**config.mk**
```make
export PLATFORM = ihp-sg13g2
export DESIGN_NAME = mem_access_ctrl
export DESIGN_NICKNAME = d
export VERILOG_FILES = /design/src/rtl/mem_access_ctrl.sv
export SDC_FILE = /design/constraint.sdc
export NUM_CORES = 1
export LEC_CHECK = 0
export ABC_AREA = 1
export BUFFER_PORTS_ARGS = -buffer_cell sg13g2_buf_2
export CORE_ASPECT_RATIO = 1.25
export CORE_UTILIZATION = 45
export CTS_CLUSTER_SIZE = 6
export DETAILED_ROUTE_END_ITERATION = 6
export PLACE_DENSITY = 0.77
export SETUP_SLACK_MARGIN = 0.05
export SYNTH_ARGS = -nofsm -noshare
export SYNTH_HDL_FRONTEND = slang
export SYNTH_SLANG_ARGS = --single-unit
```
**constraint.sdc**
```tcl
create_clock -name clk -period 2.2 [get_ports clk]
set_input_delay 0 -clock clk [delete_from_list [all_inputs] [get_ports clk]]
set_output_delay 0 -clock clk [all_outputs]
set_load 0.1 [all_outputs]
```
**src/rtl/mem_access_ctrl.sv**
```systemverilog
// rtl/mem_access_ctrl.sv - CPU load/store sequencer onto a fixed-latency memory port
module mem_access_ctrl #(
    parameter int MEM_LATENCY = 1
) (
    input  logic        clk,
    input  logic        rst_n,
    input  logic        req,
    input  logic        we,
    input  logic        byte_op,
    input  logic        sign_ext,
    input  logic [17:0] addr,
    input  logic [31:0] wdata,
    output logic [31:0] rdata,
    output logic        busy,
    output logic        done,
    output logic        misalign_err,
    output logic [17:0] mem_address,
    output logic [31:0] mem_write_data,
    input  logic [31:0] mem_read_data,
    output logic        mem_read,
    output logic        mem_write,
    output logic        mem_byte
);

    typedef enum logic [1:0] {IDLE, ACCESS, DONE, ERR} state_t;

    localparam logic [3:0] CNT_INIT = 4'(MEM_LATENCY - 1);

    state_t      state;
    state_t      next_state;
    logic        lat_we;
    logic        lat_sext;
    logic [3:0]  cnt;
    logic        accept;
    logic        misaligned;
    logic        last_cycle;
    logic [7:0]  byte_sel;
    logic [31:0] load_value;

    assign accept     = (state == IDLE) && req;
    assign misaligned = !byte_op && (addr[1:0] != 2'b00);
    assign last_cycle = (state == ACCESS) && (cnt == 4'd0);

    // Odd byte addresses take the low lane, even ones the next lane up.
    assign byte_sel   = mem_address[0] ? mem_read_data[7:0] : mem_read_data[15:8];
    assign load_value = !mem_byte ? mem_read_data
                      : {(lat_sext ? {24{byte_sel[7]}} : 24'h0), byte_sel};

    always_ff @(posedge clk or negedge rst_n) begin
        if (!rst_n) begin
            state <= IDLE;
        end else begin
            state <= next_state;
        end
    end

    always_comb begin
        next_state = state;
        case (state)
            IDLE:    if (req) next_state = misaligned ? ERR : ACCESS;
            ACCESS:  if (cnt == 4'd0) next_state = DONE;
            DONE:    next_state = IDLE;
            ERR:     next_state = IDLE;
            default: next_state = IDLE;
        endcase
    end

    always_comb begin
        busy         = (state != IDLE);
        done         = (state == DONE) || (state == ERR);
        misalign_err = (state == ERR);
        mem_read     = (state == ACCESS) && !lat_we;
        mem_write    = last_cycle && lat_we;
    end

    // Memory-side address/data only move on an accepted aligned access, so they hold through ERR.
    always_ff @(posedge clk or negedge rst_n) begin
        if (!rst_n) begin
            lat_we         <= 1'b0;
            lat_sext       <= 1'b0;
            cnt            <= 4'd0;
            mem_address    <= 18'd0;
            mem_write_data <= 32'd0;
            mem_byte       <= 1'b0;
            rdata          <= 32'd0;
        end else begin
            if (accept) begin
                lat_we   <= we;
                lat_sext <= sign_ext;
                cnt      <= CNT_INIT;
                if (!misaligned) begin
                    mem_address    <= addr;
                    mem_write_data <= wdata;
                    mem_byte       <= byte_op;
                end
            end else if ((state == ACCESS) && (cnt != 4'd0)) begin
                cnt <= cnt - 4'd1;
            end
            if (last_cycle && !lat_we) begin
                rdata <= load_value;
            end
        end
    end

endmodule

```
==> results_dict.tcl, run 1 <==
set metrics [dict create \
    status "complete, but fails checks" \
    violations "fanout limit" \
    drive_gt1_share_pct 26.0 \
    postCtsSetupRepairBufs 0 \
    grt_pass1_vias 4328 \
    sw_frac_of_total_pct 44.5 \
    drv_fanout 1 \
    die_w_microns 151 \
    pwr-share-comb_pct 46.9 \
    rows 37 \
    tns_ps 0 \
    finalHoldViolCount 0 \
    drv_cap 0 \
    antenna_found_initial 0 \
    tightest_slew_ps 260 \
    finalCritPeriodShare_pct 62.9 \
    synth_area_sq_um 7540 \
    avgViaCountPerCell 5.40 \
    rr_worst_depth 6 \
    nNetsFinal 863 \
    nWellTaps 0 \
    routed_wl_mm 20.6 \
    antenna_left 0 \
    htree_levels 4 \
    io_pins 176 \
    cts_sinks 91 \
    hp-start "mem_read_data[24]" \
    dpl_worst_slack_ps 949 \
    synthCells 477 \
    gp_congestion 0.583 \
    n_antenna_cell 0 \
    grtUsageTotal_pct 10.4 \
    wl_metal2_mm 10.5 \
    cp-start-kind "flip-flop" \
    grt_max_degree 17 \
    drt-initial-drc-count 259 \
    regToRegSetupSlack_ps 820 \
    area_growth_pct 50.3 \
    clk_pin_slew_ps 30 \
    overflow 0 \
    finalPower_uw 9810 \
    cts_buffers 17 \
    synth_nets 565 \
    rsz0062_at_grt "no" \
    clock_skew_ps 3.54 \
    grt_pass1_wl_mm 31.0 \
    timing_worst_setup_path_type "reg2reg" \
    synth_ff_type "dfrbpq_1" \
    clock-root-buffer "buf_8" \
    clock_power_share_pct 16.2 \
    dieArea_sq_um 27100 \
    slew_headroom_pct 89.6 \
    endpoint_kind "flip-flop" \
    synth.top_cells.by_area "dfrbpq_1 59%, nand2_1 9.8%, o21ai_1 8.3%, inv_1 4.7%, nand2b_1 3.9%" \
    yosysMostFrequentCell "nand2_1" \
    synth_top_area_share_pct 59.2 \
    fin_crit_ps 1380 \
    ys_seq_elements 91 \
    drt_first_pass_iters 4 \
    synth.avg_cell_area_sq_um 15.8 \
    setup_violations 0 \
    ys_seq_area_share_pct 59.2 \
    seqPwrFrac_pct 36.9 \
    ys_types 20 \
    setup_slack_ps 816 \
    yosys_warnings 1 \
    cts_resized 0 \
    r2r-start "mem_byte" \
    yosysTopAreaCell "dfrbpq_1" \
    r2r_end "rdata[6]" \
    layout.cells.non_filler 778 \
    maxSlewViolCount 0 \
    holdPathStages 5 \
    wl_metal4_microns 813 \
    wl_metal3_mm 9.27 \
    max_freq_mhz 722 \
    p_per_area_nw_per_um2 866 \
    die_h_microns 180 \
    hp-class "in2reg" \
    start_util_pct 46.8 \
    vias 4205 \
    power.internal_uw 5440 \
    dp_hpwl_mm 13.7 \
    placed_cells 675 \
    critPathArrivalTime_ps 1550 \
    port_buffers 175 \
    cts_buffer_depth 2 \
    clock_latency_ps 290 \
    coreArea_sq_um 16100 \
    tritoncts "built" \
    post_drt_wl_per_cell_microns 26.4 \
    cts_hold_buf 81 \
    p_sw_uw 4360 \
    yosys-top-cells-count "102 x nand2_1, 91 x dfrbpq_1, 69 x o21ai_1" \
    cp.required_ps 2360 \
    drc_errors 0 \
    crit_fanout 8 \
    worstHoldEndpoint "rdata[24]" \
    vdd_drop_max_mv 12.3 \
    leakagePower_uw 0.422 \
]
==> sequential cells by signal (all words and copies together), names as in the netlist <==
signal          cells
mem_write_data     32
rdata              32
mem_address        18
cnt                 4
state               2
lat_sext            1
lat_we              1
mem_byte            1
==> power groups by stage <==
stage | clock [uW] | sequential [uW] | combinational [uW]
finish | 1590 | 3620 | 4600
CTS | 1610 | 3600 | 4550
global route | 1680 | 3670 | 4820
detailed placement | 0 | 3600 | 4440
floorplan | 0 | 6000 | 1060
global placement | 0 | 3610 | 4370
==> stage by stage <==
step	instance area, sq um	hold WS (ps)	utilization, %
after floorplan	7540	97.0	-
after global placement	9230	173	57.3
after detailed placement	9230	178	57.3
after CTS	11300	0.0125	70.3
after global routing	11300	0.677	70.3
final	11300	9.08	70.3
==> cell type report <==
type	instances	area (sq um)
flip-flops and latches	91	4460
clock inverters	5	27.2
repair buffers	303	3250
inverters	66	361
clock buffers	17	749
multi-input cells	296	2480
fillers	643	4780
==> per-layer routing <==
metal	GRT usage, %	up-vias	share of wire, %
Metal5	0	-	0
Metal4	0.118	0	4.0
Metal3	16.2	138	45
Metal2	26.3	1917	51
Metal1	-	2150	-
==> layout by cell type (no fill, tap or decap), drive strengths merged <==
cell type,netlist,layout
buf,24,239
nand2,106,106
dfrbpq,91,91
dlygate4sd3,0,81
inv,66,71
o21ai,69,69
nand2b,32,32
nor2,31,31
nand3,27,27
nor2b,25,25
nor3,3,3
a21oi,1,1
xor2,1,1
nand3b,1,1
==> critical path, stage by stage, from the launching register on <==
cell	delay, ps
dfrbpq_1	240
nand2_1	220
buf_1	190
nand2b_1	70
o21ai_1	60
dlygate4sd3_1	400
o21ai_1	80
==> how the worst max path moves through the flow <==
| stage | start | endpoint | slack (ps) |
|---|---|---|---|
| finish | mem_byte | rdata[6] | 820 |
| CTS | mem_byte | rdata[5] | 860 |
| floorplan | state[1] | mem_address[1] | 750 |
| global route | mem_byte | rdata[4] | 730 |
| global placement | state[0] | mem_write_data[10] | 1020 |
| detailed placement | state[1] | mem_write_data[16] | 950 |
==> kinds of logic after synthesis <==
kind of cell	synth area share [%]
compound gates	8.43
xor+xnor	0.193
buf+inv	7.95
flops	59.2
simple gates	24.3
Power figures use the tool's default switching activity.
==> run 2: changes to the inputs <==
- ABC_AREA: 1 -> 0
- CORE_UTILIZATION: 45 -> 44
- PLACE_DENSITY: 0.77 -> 0.8
- clock period: 2.2 -> 1.15 ns (I/O delays scaled with it)
==> run 2 against run 1 <==
Net effect: area after synthesis decreased by 6.7%; the run still ends with fanout limit unresolved; critical endpoint is now rdata[12]; via count fell by 12%; clock power is 100% higher; register-to-register slack worse by 790 ps; clock skew grew 1.7 ps; critical path depth up 3; worst setup slack lost 790 ps; clock-buffer cell count rose by 10; synthesized cell count fell by 39%; sequential share of layout area decreased by 1.8 points; sequential power rose by 93%; flip-flop and latch count is the same.
==> results_dict.tcl, run 2 <==
set metrics [dict create \
    status "complete, but fails checks" \
    violations "fanout limit" \
    r2r-start "state[1]" \
    yosysMostFrequentCell "dfrbpq_1" \
    wl_metal3_mm 7.34 \
    drv_cap 0 \
    drt-initial-drc-count 375 \
    cp-start-kind "flip-flop" \
    avgViaCountPerCell 5.79 \
    post_drt_wl_per_cell_microns 33.2 \
    synth_nets 377 \
    drc_errors 0 \
    regArea_sq_um 4470 \
    power.internal_uw 11400 \
    drv_fanout 1 \
    placed_area_sq_um 8830 \
    synth.avg_cell_area_sq_um 24.3 \
    io_pins 176 \
    start_util_pct 44.6 \
    timing_worst_setup_path_type "reg2reg" \
    ys_seq_area_share_pct 63.4 \
    crit_path_top_delay_cell "dfrbpq_2" \
    coreArea_sq_um 15800 \
    cts_buffer_depth 2 \
    routed_wl_mm 21.2 \
    hp-start "req" \
    placed_cells 500 \
    wl_metal4_mm 1.23 \
    sw_frac_of_total_pct 42.9 \
    layout.cells.non_filler 638 \
    endpoint_kind "flip-flop" \
    antenna_left 0 \
    fin_area_sq_um 11900 \
    r2r_end "rdata[12]" \
    synth_ff_type "dfrbpq_1" \
    grt_max_degree 17 \
    slew_headroom_pct 90.4 \
    worstHoldEndpoint "state[0]" \
    multi_input_area_sq_um 2330 \
    top_regs "mem_write_data x32, rdata x32, mem_address x18" \
    synth.top_cells.by_area "dfrbpq_1 63%, mux2_1 18%, a21oi_1 6.3%, buf_16 3.2%, nor2_1 2.9%" \
    finalCritPeriodShare_pct 97.5 \
    cp.required_ps 1320 \
    overflow 0 \
    fillers 557 \
    clock_latency_ps 300 \
    pwr-share-comb_pct 49.1 \
    vdd_drop_max_mv 33.7 \
    p_per_area_nw_per_um2 1680 \
    clk_pin_slew_ps 30 \
    p_sw_uw 8590 \
    rr_worst_depth 9 \
    htree_levels 4 \
    die_h_microns 176 \
    crit_fanout 7 \
    vias 3696 \
    holdPathStages 3 \
    setup_violations 0 \
    tightest_slew_ps 241 \
    cpPeakStageDelay_ps 200 \
    hp-class "in2reg" \
    clock-root-buffer "buf_8" \
    grtUsageTotal_pct 9.88 \
    n_antenna_cell 0 \
    drt_first_pass_iters 4 \
    final_common_cell "buf_2" \
    leakagePower_uw 0.391 \
    rows 37 \
    grt_pass1_vias 3636 \
    clock_skew_ps 5.22 \
    dieArea_sq_um 26100 \
    ys_types 21 \
    dp_hpwl_mm 12.7 \
    synth_area_sq_um 7030 \
    yosys_warnings 1 \
    wl_metal2_mm 12.6 \
    gp_congestion 0.582 \
    nWellTaps 0 \
    yosys-top-cells-count "91 x dfrbpq_1, 70 x mux2_1, 49 x a21oi_1" \
    cts_sinks 91 \
    rsz0062_at_grt "yes" \
    area_growth_pct 69.3 \
    post-route-util_pct 75.5 \
    seqPwrFrac_pct 34.9 \
    port_buffers 175 \
    cts_buffers 17 \
    die_w_microns 148 \
    path_cells "buf_8, nand2b_1, buf_1, nor4_2, buf_8, buf_16, buf_1, nor2_1, a21oi_1" \
    fin_crit_ps 1120 \
    critPathArrivalTime_ps 1290 \
    regToRegSetupSlack_ps 30 \
    tritoncts "built" \
    maxSlewViolCount 0 \
    antenna_found_initial 0 \
    drive_gt1_share_pct 41.2 \
    final_cell_mix "182 x buf_2, 87 x dlygate4sd3_1, 86 x dfrbpq_1, 70 x mux2_1, 54 x buf_1" \
    grt_pass1_wl_mm 28.1 \
    yosysTopAreaCell "dfrbpq_1" \
    ys_seq_elements 91 \
    nNetsFinal 713 \
    clock_power_share_pct 16.0 \
    max_freq_mhz 892 \
    synthCells 289 \
    finalHoldViolCount 0 \
    synth_top_area_share_pct 63.4 \
]
## run 2: worst max-delay path by stage
| stage | from | to |
|---|---|---|
| floorplan | state[1] | mem_address[17] |
| global placement | cnt[1] | rdata[19] |
| detailed placement | cnt[1] | rdata[19] |
| CTS | state[1] | mem_write_data[26] |
| global route | state[1] | rdata[12] |
| finish | state[1] | rdata[12] |
## run 2: area by class of cell
cell class / count / share of cell area, %
Sequential cell: 91 / 37.5
Multi-Input combinational cell: 172 / 19.6
Clock inverter: 5 / 0.229
Timing Repair Buffer: 336 / 35.5
Clock buffer: 27 / 6.90
Inverter: 7 / 0.320
## run 2: power groups by stage
stage / Clock [uW] / Sequential (uW) / Combinational [uW]
final: 3210 / 6990 / 9830
after global routing: 3360 / 7110 / 10100
after CTS: 3210 / 6910 / 8910
after global placement: 0 / 6880 / 8560
after detailed placement: 0 / 6930 / 8660
after floorplan: 0 / 11700 / 1990
## run 2: metrics by stage
step | total power [uW] | hold WS, ps | setup TNS [ps] | setup slack, ps
after floorplan | 13700 | 97.0 | -12700 | -251
after CTS | 19000 | 0.0495 | 0 | 26.4
final | 20000 | 25.7 | 0 | 28.7
after global routing | 20600 | 39.0 | -147 | -28.9
after global placement | 15400 | 192 | 0 | 69.6
after detailed placement | 15600 | 193 | -20.8 | -20.8
## run 2: what timing repair did
item / 4_1_cts / 5_1_grt
endpoints found under the setup margin: 22 / 79
hold endpoints to repair: 87 / 0
pin swaps: 2 / 4
resized for setup: 7 / 71
hold buffers: 87 / 0
setup buffers: 3 / 16
## run 2: per-layer routing
metal   GRT usage (%)  share of wire, %  vias to the layer above
Metal1              -                 -                     1777
Metal5              0                 0                        -
Metal3           12.9                35                      160
Metal4              0               5.8                        0
Metal2           28.4                60                     1759
## run 2: cell families (layout without fill, tap and decap cells)
group | after synthesis | count (layout) | share of synthesized area [%]
AOI/OAI and AO/OA | 59 | 59 | 7.74
buffers and inverters | 26 | 375 | 5.68
DFF | 91 | 91 | 63.4
muxes | 70 | 70 | 18.1
and+or+nand+nor | 43 | 43 | 5.13
## run 2: critical path, delay by kind of cell (launching register included)
family                 cells  cell delay, ps
AO/OA/AOI/OAI              1              70
flip-flops                 1             200
AND/OR/NAND/NOR            3             260
buffers and inverters      5             470
